## config.mk

```make
export PLATFORM = ihp-sg13g2
export DESIGN_NAME = gpio_mulpop
export DESIGN_NICKNAME = d
export VERILOG_FILES = /design/src/rtl/gpio_mulpop_pkg.sv /design/src/rtl/mulpop_core.sv /design/src/rtl/gpio_mulpop.sv
export SDC_FILE = /design/constraint.sdc
export NUM_CORES = 1
export LEC_CHECK = 0
export ABC_AREA = 1
export BUFFER_PORTS_ARGS = -buffer_cell sg13g2_buf_2
export CAP_MARGIN = 20
export CORE_UTILIZATION = 59
export CTS_CLUSTER_DIAMETER = 120
export DETAILED_ROUTE_END_ITERATION = 16
export GPL_TIMING_DRIVEN = 0
export HOLD_SLACK_MARGIN = 0.12
export PLACE_DENSITY = 0.93
export SYNTH_ARGS = -nofsm -noshare
export SYNTH_HDL_FRONTEND = slang
export SYNTH_SLANG_ARGS = --single-unit
```

## constraint.sdc

```tcl
create_clock -name clk -period 3.74 [get_ports clk]
set_clock_uncertainty 0.1 [all_clocks]
set_input_delay 0.748 -clock clk [delete_from_list [all_inputs] [get_ports clk]]
set_output_delay 0.748 -clock clk [all_outputs]
set_load 0.005 [all_outputs]
```

## src/rtl/gpio_mulpop_pkg.sv

```systemverilog
// Shared constants for the GPIO multiply/popcount accelerator: register
// offsets, status bit positions and the core FSM encoding.
package gpio_mulpop_pkg;

  localparam logic [15:0] OFF_A1   = 16'h0000;
  localparam logic [15:0] OFF_A2   = 16'h0008;
  localparam logic [15:0] OFF_W    = 16'h0010;
  localparam logic [15:0] OFF_L    = 16'h0018;
  localparam logic [15:0] OFF_CTRL = 16'h0020;

  localparam int STAT_VALID_BIT = 0;
  localparam int STAT_READY_BIT = 1;
  localparam int STAT_BUSY_BIT  = 2;
  localparam int STAT_ERROR_BIT = 3;

  typedef enum logic [1:0] {
    S_IDLE,
    S_MULT,
    S_POP,
    S_DONE
  } state_t;

endpackage

```

## src/rtl/mulpop_core.sv

```systemverilog
// Sequential shift-add multiplier followed by a popcount of the truncated
// product. Operands are shadowed at start so the host may rewrite them.
module mulpop_core
  import gpio_mulpop_pkg::*;
#(
  parameter int OP_W  = 24,
  parameter int RES_W = 32,
  parameter int L_W   = 6
) (
  input  logic             clk,
  input  logic             n_reset,
  input  logic             start,
  input  logic [OP_W-1:0]  a1,
  input  logic [OP_W-1:0]  a2,
  output logic             busy,
  output logic             done,
  output logic [RES_W-1:0] w,
  output logic [L_W-1:0]   l,
  output logic             valid
);

  localparam int BC_W = $clog2(OP_W + 1);

  state_t              state;
  logic [2*OP_W-1:0]   mcand;
  logic [OP_W-1:0]     mplier;
  logic [2*OP_W-1:0]   acc;
  logic [BC_W-1:0]     bit_cnt;

  function automatic logic [L_W-1:0] popcount(input logic [RES_W-1:0] v);
    logic [L_W-1:0] n;
    n = '0;
    for (int i = 0; i < RES_W; i++) n = n + L_W'(v[i]);
    return n;
  endfunction

  // done is high for the single DONE cycle so the counter and busy drop together
  always_ff @(posedge clk or negedge n_reset) begin
    if (!n_reset) begin
      state   <= S_IDLE;
      mcand   <= '0;
      mplier  <= '0;
      acc     <= '0;
      bit_cnt <= '0;
      busy    <= 1'b0;
      done    <= 1'b0;
      w       <= '0;
      l       <= '0;
      valid   <= 1'b1;
    end else begin
      done <= 1'b0;
      case (state)
        S_IDLE: begin
          if (start) begin
            mcand   <= {{OP_W{1'b0}}, a1};
            mplier  <= a2;
            acc     <= '0;
            bit_cnt <= '0;
            busy    <= 1'b1;
            state   <= S_MULT;
          end
        end
        S_MULT: begin
          if (mplier[0]) acc <= acc + mcand;
          mcand   <= mcand << 1;
          mplier  <= mplier >> 1;
          bit_cnt <= bit_cnt + BC_W'(1);
          if (bit_cnt == BC_W'(OP_W - 1)) state <= S_POP;
        end
        S_POP: begin
          w     <= acc[RES_W-1:0];
          valid <= ((acc >> RES_W) == '0);
          l     <= popcount(acc[RES_W-1:0]);
          done  <= 1'b1;
          state <= S_DONE;
        end
        S_DONE: begin
          busy  <= 1'b0;
          state <= S_IDLE;
        end
        default: state <= S_IDLE;
      endcase
    end
  end

endmodule

```

## src/rtl/gpio_mulpop.sv

```systemverilog
// Bus front end for the multiply/popcount accelerator: strobe edge detection,
// register window decode, status/error, GPIO capture and completion counter.
module gpio_mulpop
  import gpio_mulpop_pkg::*;
#(
  parameter int          OP_W      = 24,
  parameter int          RES_W     = 32,
  parameter logic [15:0] BASE_ADDR = 16'h0380,
  parameter int          CNT_W     = 16
) (
  input  logic        clk,
  input  logic        n_reset,
  input  logic [15:0] saddress,
  input  logic        srd,
  input  logic        swr,
  input  logic [31:0] sdata_in,
  output logic [31:0] sdata_out,
  input  logic [31:0] gpio_in,
  input  logic        gpio_latch,
  output logic [31:0] gpio_out,
  output logic [31:0] gpio_in_s_insp
);

  localparam int L_W = $clog2(RES_W + 1);

  logic              swr_p1, swr_p2, srd_p1, srd_p2, lat_p1, lat_p2;
  logic [15:0]       addr_p1;
  logic [31:0]       wdata_p1, gpio_p1;
  logic              wr_fire, rd_fire, lat_fire, start_req;
  logic [OP_W-1:0]   a1_q, a2_q;
  logic              err_q;
  logic [CNT_W-1:0]  cnt_q;
  logic              core_busy, core_done, core_valid;
  logic [RES_W-1:0]  core_w;
  logic [L_W-1:0]    core_l;
  logic [31:0]       status, rdata;

  function automatic logic hit(input logic [15:0] a, input logic [15:0] off);
    return a == 16'(BASE_ADDR + off);
  endfunction

  // Stage p1: strobes and their bus qualifiers sampled together; p2 is the prior sample
  always_ff @(posedge clk or negedge n_reset) begin
    if (!n_reset) begin
      swr_p1   <= 1'b0;
      swr_p2   <= 1'b0;
      srd_p1   <= 1'b0;
      srd_p2   <= 1'b0;
      lat_p1   <= 1'b0;
      lat_p2   <= 1'b0;
      addr_p1  <= '0;
      wdata_p1 <= '0;
      gpio_p1  <= '0;
    end else begin
      swr_p1   <= swr;
      swr_p2   <= swr_p1;
      srd_p1   <= srd;
      srd_p2   <= srd_p1;
      lat_p1   <= gpio_latch;
      lat_p2   <= lat_p1;
      addr_p1  <= saddress;
      wdata_p1 <= sdata_in;
      gpio_p1  <= gpio_in;
    end
  end

  assign wr_fire   = swr_p1 & ~swr_p2;
  assign rd_fire   = srd_p1 & ~srd_p2;
  assign lat_fire  = lat_p1 & ~lat_p2;
  assign start_req = wr_fire & hit(addr_p1, OFF_CTRL);

  mulpop_core #(
    .OP_W  (OP_W),
    .RES_W (RES_W),
    .L_W   (L_W)
  ) u_core (
    .clk     (clk),
    .n_reset (n_reset),
    .start   (start_req),
    .a1      (a1_q),
    .a2      (a2_q),
    .busy    (core_busy),
    .done    (core_done),
    .w       (core_w),
    .l       (core_l),
    .valid   (core_valid)
  );

  always_comb begin
    status                 = '0;
    status[STAT_VALID_BIT] = core_valid;
    status[STAT_READY_BIT] = ~core_busy;
    status[STAT_BUSY_BIT]  = core_busy;
    status[STAT_ERROR_BIT] = err_q;
  end

  always_comb begin
    rdata = '0;
    if (hit(addr_p1, OFF_A1))        rdata = 32'(a1_q);
    else if (hit(addr_p1, OFF_A2))   rdata = 32'(a2_q);
    else if (hit(addr_p1, OFF_W))    rdata = 32'(core_w);
    else if (hit(addr_p1, OFF_L))    rdata = 32'(core_l);
    else if (hit(addr_p1, OFF_CTRL)) rdata = status;
  end

  // Stage p2: register file, error, counter and read data updated on fired accesses
  always_ff @(posedge clk or negedge n_reset) begin
    if (!n_reset) begin
      a1_q           <= '0;
      a2_q           <= '0;
      err_q          <= 1'b0;
      cnt_q          <= '0;
      sdata_out      <= '0;
      gpio_in_s_insp <= '0;
    end else begin
      if (wr_fire && hit(addr_p1, OFF_A1)) a1_q <= wdata_p1[OP_W-1:0];
      if (wr_fire && hit(addr_p1, OFF_A2)) a2_q <= wdata_p1[OP_W-1:0];
      // a start while busy wins over a same-cycle status-read clear
      if (start_req && core_busy)                  err_q <= 1'b1;
      else if (rd_fire && hit(addr_p1, OFF_CTRL))  err_q <= 1'b0;
      if (core_done) cnt_q <= cnt_q + CNT_W'(1);
      if (rd_fire)   sdata_out <= rdata;
      if (lat_fire)  gpio_in_s_insp <= gpio_p1;
    end
  end

  assign gpio_out = 32'(cnt_q);

endmodule
```

Word level (Yosys, flattened, before mapping)
Index checks and enable logic that the tools add are counted.

Flip-flop bits (word level): 375. Latch bits: 0. RAM bits: 0. Bits in read-only memories: 0. Bits of input ports: 85. Output and inout bits: 96. Logic and storage cells: 114. Memories: 0.

Add/sub/neg operators: 34. Multiply operators: 0. Divide/modulo/power cells: 0. Magnitude comparators: 0. Equality and inequality tests: 12. Shift operators: 0. Multiplexer cells: 22. Bitwise gates (word level): 8. Reductions and logical operators: 13.

Operators with widths (count): 48-bit case mux with 2 select lines (2); 6-bit by 1-bit adder with 6-bit output (30); 48-bit two-way mux (3); 32-bit two-way mux (3); 16-bit by 10-bit == test with 1-bit output, second input constant (5); 48-bit adder (1); 48-bit zero test (1); 24-bit case mux with 2 select lines (1); 24-bit two-way mux (1); 16-bit by 1-bit adder with 16-bit output, second input constant (1); 5-bit case mux with 2 select lines (1); 2-bit case mux with 4 select lines (1); 6-bit two-way mux (1); 2-bit AND reduction (3); 2-bit nonzero test (3); 5-bit by 1-bit adder with 5-bit output, second input constant (1); 5-bit == test, second input constant (1); 5-bit two-way mux (1); 1-bit bitwise AND (4); 2-bit == test, second input constant (2); 1-bit logical AND (4); 1-bit two-way mux (4); 2-bit two-way mux (2); 4-bit two-way mux (1); 8 further kinds (12).

Depth between registers and ports, before layout
Gate-level depths: netlist of run 1.

Depth after elaboration: 31. Gate-level depth with buffers: 42. Mapped depth without buffers: 41.

Cells and area by module
Synthesis of run 1 repeated with hierarchy kept, for this count alone.

Cells, all modules: 1977. Area total of the unflattened synthesis: 31890.3 um^2.

Modules (own cells, without submodules): mulpop_core (times used 1, cells an instance 1349, area an instance 17993.3 um^2, sequential area each 8230.1 um^2); gpio_mulpop (times used 1, cells an instance 628, area an instance 13896.9 um^2, sequential area each 10140.7 um^2).

Worst setup path before layout of run 1
Ideal clock, no wire load.

Kind: register -> register. Start: reg u_core.acc[1]. End: reg u_core.l[4]. Library setup time: 0.117 ns. Arrival: 2.655 ns. Required time: 3.523 ns. Path slack: 0.868 ns. Cell stages (with the launch flop): 26. Path buffers: 1. Period minus slack after synthesis: 2.872 ns. Path through: dfrbpq_1 -> buf_16 -> nand2_2 -> nand2_2 -> xnor2_1 -> xnor2_1 -> xnor2_1 -> xor2_1 -> xnor2_1 -> xor2_1 -> xnor2_1 -> inv_1 -> a21oi_1 -> xor2_1 -> xnor2_1 -> xor2_1 -> xor2_1 -> xnor2_1 -> inv_1 -> nor2_2 -> nor2_2 -> o21ai_1 -> nand2_1 -> a22oi_1 -> nand2_2 -> nand2_2.

Word-level cells in the longest chain between the ends: 31.

RTL lines: start, declared (RTL line mulpop_core.sv:27) `logic [2*OP_W-1:0] acc;`; start signal, assigned (RTL line mulpop_core.sv:64) `if (mplier[0]) acc <= acc + mcand;`; 1-bit by 1-bit adder with 2-bit output (RTL line mulpop_core.sv:33) `for (int i = 0; i < RES_W; i++) n = n + L_W'(v[i]);`; 6-bit by 1-bit adder with 6-bit output (30 in a row) (RTL line mulpop_core.sv:33); end signal, assigned (RTL line mulpop_core.sv:73) `l <= popcount(acc[RES_W-1:0]);`; end, declared (RTL line mulpop_core.sv:18) `output logic [L_W-1:0] l,`.

Every way passes these cells. A chain may end at the register's enable or synchronous reset.

Worst setup path after layout of run 1
Same ends and word-level chain as after synthesis.

==> out/qor.yml, run 1 <==
outcome:
  status: "finished clean"
place:
  gp_congestion: 0.502
  post-place-ws_ns: 0.385
  dp_hpwl_mm: 53.0
  portBuffers: 156
floorplanning:
  fp.coreArea_um2: 53800
  die_w_um: 269
  dieArea_um2: 72200
  num_rows: 61
  io_pins: 181
  tapCellCount: 0
  die_y_um: 269
  initial_core_util: 0.599
cts:
  insertion_delay_ns: 0.33
  htreeDepth: 3
  cts_tree: "built"
  post_cts_resize_count: 0
  cts.sinks: 375
  cts.clk_slew.worst_paths_ns: 0.03
  root_buffer: "buf_8"
  cts_buffers: 56
  clk_path_buf_depth: 3
synth:
  yosysWarnings: 1
  synth_area_per_cell_um2: 15.9
  synth_top_area_cell: "dfrbpq_1"
  ys_ff_latch: 375
  ys_types: 34
  syn_inst: 2023
  synthDominantCellAreaShare: 0.570
  synth_area_um2: 32200
  synthTopCellsByArea: "dfrbpq_1, nand2_1, o21ai_1, a21oi_1, nor2_1"
  synth-seq-area-share: 0.570
min_path:
  hold_path.class: "flip-flop to flip-flop"
cells_and_area:
  antenna_cells: 0
  final_cell_mix: "dfrbpq_1, nand2_1, inv_1, buf_1, nor2_1"
  area_growth_pct: 15.4
  final_common_cell: "dfrbpq_1"
  final_layout_size_suffix_gt1_frac: 0.103
  fin_util: 0.692
  layout.nets: 2477
timing:
  finalCritPeriodShare: 0.937
  setup_viol_count_final: 0
  slew_viol_final: 0
  max-slew-margin-rel: 0.876
  rsz0062_at_grt: "false"
  finalCriticalPeriod_ns: 3.50
  fmax_mhz: 285
  drv_fanout: 0
  tightest_slew_ns: 0.310
  finalHoldViolations: 0
  fin_ws_ns: 0.236
  setup_tns_ns: 0
setup_path:
  cp-endpoint: "u_core.l[4]"
  rr_endpoint: "u_core.l[4]"
  reg2reg_depth: 24
  arrival_ns: 3.61
  r2r_slack_ns: 0.24
  path_class: "flip-flop to flip-flop"
  critPathMaxFanout: 5
  startpoint: "u_core.acc[1]"
  worstReg2RegStart: "u_core.acc[1]"
  critPathCaptureType: "flip-flop"
  critPathRequiredTime_ns: 3.84
  cp-start-kind: "flip-flop"
global_route:
  antenna_found_initial: 0
  gr-total-overflow: 0
  grt_start_max_net_pins: 9
  grt_pass1_vias: 15300
  grt_pass1_wl_mm: 109
  grt.total_usage: 0.126
routing:
  viasPerCell: 6.65
  vias: 15900
  ant_nets: 0
  first_pass_iters: 5
  drt_iter0_drc: 1402
  routed_wl_mm: 71.1
  wire_per_inst_um: 29.7
  drc_errors: 0
run:
  drv_cap: 0
layer usage:
metal / global-route usage / up-vias / routed length (um)
Metal1: - / 7494 / -
Metal2: 0.330 / 7312 / 35400
Metal3: 0.175 / 1090 / 27600
Metal4: 0.0175 / 19 / 7980
Metal5: 0 / - / 113
kinds of logic (layout without fill, tap and decap cells):
kind of cell	after synthesis	after routing	share of synthesized area
AND/OR/NAND/NOR	710	710	0.172
AO/OA/AOI/OAI	441	441	0.128
buffers and inverters	377	731	0.0721
flip-flops	375	375	0.570
XOR/XNOR	87	87	0.0392
multiplexers	32	32	0.0180
other	1	16	0.000225
area by class of cell:
class / count / area, um^2
clock inverters: 1 / 5.44
inverters: 264 / 1450
repair buffers: 296 / 2460
plain buffers: 113 / 880
clock buffers: 57 / 2390
multi-input cells: 1270 / 11500
tie cells: 16 / 116
fillers: 2250 / 16600
flip-flops and latches: 375 / 18400
state kept, by name (all words and copies together) (netlist names), 6 cells and up:
register / cells
a2_q: 24
gpio_in_s_insp: 32
u_core.mplier: 24
addr_p1: 16
gpio_p1: 32
a1_q: 24
u_core.l: 6
wdata_p1: 24
u_core.acc: 48
cnt_q: 16
sdata_out: 32
u_core.mcand: 48
u_core.w: 32
critical path, stage by stage, from the launching register on:
cell and delay [ns]:
dfrbpq_1 0.21, buf_16 0.09, nand2_2 0.07, nand2_2 0.05
xnor2_1 0.12, xnor2_1 0.16, xnor2_1 0.15, xor2_1 0.17
xnor2_1 0.16, xor2_1 0.18, xnor2_1 0.17, xor2_1 0.20
xnor2_1 0.17, xnor2_1 0.20, xnor2_1 0.17, xnor2_1 0.15
xnor2_1 0.15, a21oi_2 0.10, nor2_2 0.08, nor2_2 0.06
o21ai_1 0.18, nand2_1 0.09, a22oi_1 0.10, nand2_2 0.06
nand2_2 0.03
through the flow:
| step | area (um^2) | hold WS [ns] | instances |
|---|---|---|---|
| floorplan | 32400 | 0.0911 | 2038 |
| global placement | 33800 | 0.0968 | 2194 |
| detailed placement | 34700 | 0.0985 | 2328 |
| CTS | 37200 | 0.164 | 2389 |
| global route | 37200 | 0.178 | 2392 |
| finish | 37200 | 0.167 | 2392 |
what timing repair did:
| action | in CTS | in global routing |
|---|---|---|
| hold endpoints to repair | 3 | 0 |
| endpoints found under the setup margin | 0 | 1 |
| setup buffers | 0 | 3 |
| hold buffers | 3 | 0 |
worst min path at each step:
| stage | from | endpoint | slack, ns | cells past startpoint |
|---|---|---|---|---|
| floorplan | srd_p1 | srd_p2 | 0.09 | 0 |
| global placement | srd_p1 | srd_p2 | 0.1 | 0 |
| detailed placement | srd_p1 | srd_p2 | 0.1 | 0 |
| CTS | u_core.done | cnt_q[0] | 0.16 | 1 |
| global route | u_core.done | cnt_q[0] | 0.18 | 1 |
| finish | u_core.done | cnt_q[0] | 0.17 | 1 |
cell usage after synthesis (all sizes together):
library cell  number
a21o               2
nand3             43
o21ai            201
and2               8
nand2            361
a221oi             7
nand3b             8
inv              264
nor3               8
and3               2
a22oi             46
a21oi            185
dfrbpq           375
nor2b             46
or4                1
tielo              1
nand2b            14
buf              113
nor4               7
xor2              28
nor2             208
or2                1
mux2              32
xnor2             59
nand4              3
Power of run 1 is left out: the tool's default activity adds up to more than one toggle a clock period on the data nets, which glitch-free logic cannot reach.
==> run 2, diff against run 1 <==
--- a/config.mk
+++ b/config.mk
@@ -8,12 +8,12 @@
 export ABC_AREA = 1
 export BUFFER_PORTS_ARGS = -buffer_cell sg13g2_buf_2
 export CAP_MARGIN = 20
-export CORE_UTILIZATION = 59
+export CORE_UTILIZATION = 53
 export CTS_CLUSTER_DIAMETER = 120
 export DETAILED_ROUTE_END_ITERATION = 16
 export GPL_TIMING_DRIVEN = 0
 export HOLD_SLACK_MARGIN = 0.12
-export PLACE_DENSITY = 0.93
+export PLACE_DENSITY = 0.89
 export SYNTH_ARGS = -nofsm -noshare
 export SYNTH_HDL_FRONTEND = slang
 export SYNTH_SLANG_ARGS = --single-unit
==> constraint.sdc (replaced) <==
create_clock -name clk -period 3.2 [get_ports clk]
set_clock_uncertainty 0.1 [all_clocks]
set_input_delay 0.64 -clock clk [delete_from_list [all_inputs] [get_ports clk]]
set_output_delay 0.64 -clock clk [all_outputs]
set_load 0.005 [all_outputs]
==> out/qor.yml, run 2 (synthesized netlist as in run 1, its figures left out) <==
outcome:
  status: "finished, violations left"
  violations: "setup timing"
cts:
  cts_buffers: 56  # unchanged
  cts.clk_slew.worst_paths_ns: 0.03  # about the same
  insertion_delay_ns: 0.33  # about the same
  clk_path_buf_depth: 3  # unchanged
  htreeDepth: 3  # unchanged
  cts_tree: "built"
  cts.sinks: 375  # unchanged
  root_buffer: "buf_8"
routing:
  wl_metal4_mm: 6.68  # -16%
  vias: 15700  # -1.5%
  viasPerCell: 6.40  # -3.8%
  wl_metal3_mm: 28.2  # +2.3%
  wire_per_inst_um: 28.5  # -4.3%
  drt_iter0_drc: 1153  # -18%
  ant_nets: 0  # unchanged
  routed_wl_mm: 69.6  # -2.0%
  route.layer.metal2.wl_mm: 34.6  # -2.5%
  first_pass_iters: 5  # unchanged
  drc_errors: 0  # unchanged
setup_path:
  critPathMaxFanout: 5  # unchanged
  path_class: "flip-flop to flip-flop"
  arrival_ns: 3.44  # -0.17 ns
  cp-start-kind: "flip-flop"
  critPathCaptureType: "flip-flop"
  critPathRequiredTime_ns: 3.29  # -0.55 ns
timing:
  slew_viol_final: 0  # unchanged
  setup_viol_count_final: 8  # +8
  finalCritPeriodShare: 1.05  # +0.111
  fin_worst_hold_slack_ns: 0.128  # -0.0390 ns
  fmax_mhz: 298  # +4.5%
  max-slew-margin-rel: 0.886  # +0.00968
  finalCriticalPeriod_ns: 3.35  # -0.150 ns
  finalHoldViolations: 0  # unchanged
  drv_fanout: 0  # unchanged
  tightest_slew_ns: 0.286  # -0.0243 ns
  rsz0062_at_grt: "true"
  fin_ws_ns: -0.154  # -0.390 ns
cells_and_area:
  layout.cells.non_filler: 2448  # +2.3%
  reg_top3: "u_core.acc x48, u_core.mcand x48"
  postLayoutCellArea_um2: 37800  # +1.5%
  final_layout_size_suffix_gt1_frac: 0.123  # +0.0205
  layout.nets: 2533  # +2.3%
  antenna_cells: 0  # unchanged
  fillers: 2742  # +22%
  final_common_cell: "dfrbpq_1"
  final_cell_mix: "dfrbpq_1, buf_1, nand2_1, inv_1, nor2_1"
  area_growth_pct: 17.1
floorplanning:
  num_rows: 64  # +4.9%
  tapCellCount: 0  # unchanged
  initial_core_util: 0.541  # -0.0582
  io_pins: 181  # unchanged
  die_y_um: 282  # +4.8%
  dieArea_um2: 79300  # +9.8%
  fp.coreArea_um2: 59600  # +11%
  die_w_um: 282  # +4.8%
min_path:
  hold_path.class: "flip-flop to flip-flop"
global_route:
  grt.total_usage: 0.111  # -0.0150
  antenna_found_initial: 0  # unchanged
  grt_pass1_wl_mm: 106  # -2.3%
  gr-total-overflow: 0  # unchanged
  grt_start_max_net_pins: 9  # unchanged
  grt_pass1_vias: 15100  # -1.0%
place:
  portBuffers: 156  # unchanged
  post-place-ws_ns: -0.173  # -0.558 ns
  dp_hpwl_mm: 52.7  # -0.54%
  gp_congestion: 0.526  # +4.7%
  placed_area_um2: 34700  # unchanged
  placed_cells: 2328  # unchanged
run:
  drv_cap: 0  # unchanged
run 2: cell types whose count changed in the layout (fill, tap and decap cells not counted), sizes merged:
| cell | delta |
|---|---|
| buf | +57 |
| dlygate4sd3 | -1 |
run 2: final cells by class:
type	count	area (um^2)	share of cell area
plain buffers	112	835	0.0221
clock buffers	57	2390	0.0633
clock inverters	1	5.44	0.000144
inverters	264	1450	0.0384
multi-input cells	1270	11700	0.311
flip-flops and latches	375	18400	0.486
tie cells	16	116	0.00307
repair buffers	353	2870	0.0759
run 2: critical path: stages (launching register included):
cell and delay [ns]:
dfrbpq_2 0.23, inv_4 0.04, nand2_2 0.04, nand2_2 0.04, xnor2_1 0.10, xnor2_1 0.15
xnor2_1 0.15, xor2_1 0.19, xnor2_1 0.17, xor2_1 0.18, xnor2_1 0.14, xor2_1 0.17
xnor2_1 0.14, xnor2_1 0.20, xnor2_1 0.18, buf_1 0.11, nor2_1 0.04, nor2_2 0.09
xnor2_1 0.12, inv_2 0.07, nor2_2 0.09, nor2_2 0.05, o21ai_1 0.15, buf_2 0.13
xnor2_1 0.09, a21oi_1 0.07
run 2: worst paths after layout:
path | startpoint | endpoint | slack [ns] | depth (start not counted)
max in group asynchronous | n_reset | gpio_in_s_insp[17] | 0.92 | 8
min | swr_p1 | swr_p2 | 0.13 | 0
max reg2reg | u_core.acc[1] | u_core.l[3] | -0.15 | 25
min reg2reg | swr_p1 | swr_p2 | 0.13 | 0
max | u_core.acc[1] | u_core.l[3] | -0.15 | 25
min in group asynchronous | n_reset | u_core.mcand[33] | 0.84 | 3
run 2: stage by stage:
step / utilization / setup TNS, ns
2_1_floorplan: - / 0
3_3_place_gp: 0.567 / -728.61
6_report: 0.634 / -0.772
5_1_grt: 0.634 / -3.39
4_1_cts: 0.626 / -0.306
3_5_place_dp: 0.583 / -0.447
run 2: what timing repair did:
action,4_1_cts,5_1_grt
gates resized for setup,8,49
pin swaps,18,30
hold buffers,2,0
setup endpoints to repair,10,25
setup buffers,23,41
hold endpoints to repair,2,0
run 2: per-layer routing:
| layer | part of all wire | track usage | up-vias |
|---|---|---|---|
| Metal4 | 0.096 | 0.0120 | 30 |
| Metal5 | 0.0029 | 0 | - |
| Metal3 | 0.40 | 0.162 | 944 |
| Metal1 | - | - | 7606 |
| Metal2 | 0.50 | 0.284 | 7096 |
Power of run 2 is left out for the same reason.
==> run 3, diff against run 2 <==
--- a/config.mk
+++ b/config.mk
@@ -11,9 +11,9 @@
 export CORE_UTILIZATION = 53
 export CTS_CLUSTER_DIAMETER = 120
 export DETAILED_ROUTE_END_ITERATION = 16
-export GPL_TIMING_DRIVEN = 0
 export HOLD_SLACK_MARGIN = 0.12
 export PLACE_DENSITY = 0.89
 export SYNTH_ARGS = -nofsm -noshare
 export SYNTH_HDL_FRONTEND = slang
+export SYNTH_HIERARCHICAL = 1
 export SYNTH_SLANG_ARGS = --single-unit
==> out/qor.yml, run 3 <==
routing:
  drt_iter0_drc: 1105  # -4.2%
  wire_per_inst_um: 27.6  # -3.0%
  viasPerCell: 6.59  # +2.8%
  routed_wl_mm: 63.4  # -8.9%
  route.layer.metal2.wl_mm: 34.4  # -0.50%
  vias: 15100  # -3.4%
  wl_metal3_mm: 24.6  # -13%
  ant_nets: 0  # unchanged
  drc_errors: 0  # unchanged
  wl_metal4_mm: 4.40  # -34%
  first_pass_iters: 5  # unchanged
floorplanning:
  fp.coreArea_um2: 59200  # -0.58%
  tapCellCount: 0  # unchanged
  num_rows: 64  # unchanged
  die_y_um: 280  # -0.48%
  dieArea_um2: 78600  # -0.96%
  initial_core_util: 0.539  # -0.00276
  io_pins: 181  # unchanged
  die_w_um: 280  # -0.48%
outcome:
  violations: "setup timing"
  status: "finished, violations left"
cells_and_area:
  multiInputGateArea_um2: 11700  # about the same
  final_common_cell: "dfrbpq_1"
  layout.nets: 2384  # -5.9%
  fillers: 2749  # +0.26%
  regArea_um2: 18400  # about the same
  postLayoutCellArea_um2: 36600  # -3.0%
  final_layout_size_suffix_gt1_frac: 0.117  # -0.00679
  area_growth_pct: 14.9
  final_cell_mix: "dfrbpq_1, nand2_1, inv_1, nor2_1, o21ai_1"
  antenna_cells: 0  # unchanged
  reg_top3: "u_core/acc x48, u_core/mcand x48"
timing:
  fin_ws_ns: -0.0331  # +0.121 ns
  drv_fanout: 0  # unchanged
  finalCritPeriodShare: 1.01  # -0.0377
  fmax_mhz: 309  # +3.7%
  finalHoldViolations: 0  # unchanged
  max-slew-margin-rel: 0.802  # -0.0843
  setup_viol_count_final: 1  # -7
  slew_viol_final: 0  # unchanged
  fin_worst_hold_slack_ns: 0.118  # -0.00969 ns
  tightest_slew_ns: 0.497  # +0.211 ns
  finalCriticalPeriod_ns: 3.23  # -0.121 ns
  rsz0062_at_grt: "true"
setup_path:
  crit_chain: "xnor2_1 > xnor2_1 > xnor2_1 > xnor2_1 > xnor2_1 > xor2_1 > xnor2_1 > xor2_1 > xnor2_1 > xor2_1 > xnor2_1 > xnor2_1 > xnor2_1 > a21oi_2 > o21ai_1 > a21o_2 > nand2_2 > xor2_1 > a21oi_2"
  cp-start-kind: "flip-flop"
  startpoint: "u_core/acc[3]"
  reg2reg_depth: 19  # -24%
  critPathRequiredTime_ns: 3.31  # +0.02 ns
  crit_top_cell: "xnor2_1"
  cpPeakStageDelay_ns: 0.21  # -0.02 ns
  crit_path_top_delay_cell: "dfrbpq_2"
  arrival_ns: 3.35  # -0.09 ns
  rr_endpoint: "u_core/l[4]"
  critPathCaptureType: "flip-flop"
  path_class: "flip-flop to flip-flop"
  r2r_slack_ns: -0.03  # +0.12 ns
  critPathMaxFanout: 4  # -1
  cp-endpoint: "u_core/l[4]"
  worstReg2RegStart: "u_core/acc[3]"
cts:
  cts.sinks: 375  # unchanged
  clk_path_buf_depth: 3  # unchanged
  cts_tree: "built"
  htreeDepth: 3  # unchanged
  cts.clk_slew.worst_paths_ns: 0.03  # about the same
  root_buffer: "buf_8"
  insertion_delay_ns: 0.33  # about the same
  cts_buffers: 56  # unchanged
min_path:
  hold_path.class: "flip-flop to flip-flop"
  hp-start: "swr_p1"
global_route:
  grtUsagemetal4: 0.00587  # -0.00616
  gr-total-overflow: 0  # unchanged
  grt_util_metal3: 0.143  # -0.0187
  grtUsagemetal2: 0.270  # -0.0144
  grt.total_usage: 0.101  # -0.00962
  grt_pass1_wl_mm: 96.3  # -9.2%
  grt_pass1_vias: 14100  # -6.4%
  busiest_layer: "Metal2"
  antenna_found_initial: 0  # unchanged
  grt_start_max_net_pins: 9  # unchanged
synth:
  post-synth-top-count-cell: "dfrbpq_1"
  ys_ff_latch: 375  # unchanged
  syn_inst: 1977  # -2.3%
  synth_common_cells: "dfrbpq_1, nand2_1, inv_1, nor2_1, o21ai_1"
  synth_top_area_cell: "dfrbpq_1"
  synthDominantCellAreaShare: 0.576  # +0.00628
  dominantRegCellSynth: "dfrbpq_1"
  synth_area_per_cell_um2: 16.1  # +1.2%
  synthTopCellsByArea: "dfrbpq_1, nand2_1, o21ai_1, a21oi_1, nor2_1"
  synth_area_um2: 31900  # -1.1%
  yosysWarnings: 4  # +3
  synth-seq-area-share: 0.576  # +0.00628
  ys_types: 30  # -12%
place:
  dp_hpwl_mm: 45.7  # -13%
  portBuffers: 156  # unchanged
  gp_congestion: 0.548  # +4.3%
  placed_area_um2: 33900  # -2.3%
run:
  drv_cap: 0  # unchanged
[run 3: cell types whose count changed after synthesis, sizes merged, moves of 8 or more]
cell,change
a21oi,+22
nor2b,-13
inv,-40
buf,-21
a22oi,-8
nand2b,+33
nand2,-24
[run 3: timing repair]
item | CTS | global route
gates resized for setup | 0 | 40
hold buffers | 1 | 0
endpoints found under the hold margin | 1 | 0
setup buffers | 0 | 22
setup endpoints to repair | 0 | 17
[run 3: how the worst min path moves through the flow]
stage,to,slack (ns),cells past startpoint
2_1_floorplan,srd_p2,0.09,0
3_3_place_gp,swr_p2,0.1,0
3_5_place_dp,swr_p2,0.10,0
4_1_cts,srd_p2,0.12,0
5_1_grt,srd_p2,0.13,0
6_report,swr_p2,0.12,0
[run 3: layout make-up]
cell class,instances,share of cell area
sequential,375,0.502
timing repair buffer,341,0.0761
clock buffer,57,0.0652
multi-input combinational,1285,0.320
tie,16,0.00317
clock inverter,1,0.000149
inverter,224,0.0335
[run 3: through the flow]
stage | worst slack, ns | utilization | setup TNS [ns] | cells
finish | -0.0331 | 0.619 | -0.0331 | 2299
detailed placement | 0.0117 | 0.573 | 0 | 2218
CTS | 0.0267 | 0.614 | 0 | 2277
global placement | 0.268 | 0.573 | 0 | 2218
global route | -0.186 | 0.619 | -0.512 | 2299
floorplan | 0.497 | - | 0 | 1992
[run 3: metal layers]
metal	up-vias	share of wire
Metal1	7319	-
Metal2	7079	0.54
Metal3	735	0.39
Metal4	7	0.069
Metal5	-	0.00043
[run 3: cell families (layout without fill, tap and decap cells)]
kind of cell / after synthesis / in the layout / synth area share
buffers and inverters: 316 / 623 / 0.0595
multiplexers: 33 / 33 / 0.0188
flip-flops: 375 / 375 / 0.576
AND/OR/NAND/NOR: 711 / 711 / 0.174
XOR/XNOR: 82 / 82 / 0.0373
other: 1 / 16 / 0.000228
AO/OA/AOI/OAI: 459 / 459 / 0.134
[run 3: worst max-delay path: cells and delay by family (launching register included)]
| kind | cells | cell delay, ns |
|---|---|---|
| AO/OA/AOI/OAI | 4 | 0.47 |
| XOR/XNOR | 14 | 2.29 |
| flip-flops | 1 | 0.21 |
| AND/OR/NAND/NOR | 1 | 0.06 |
Power of run 3 is left out for the same reason.
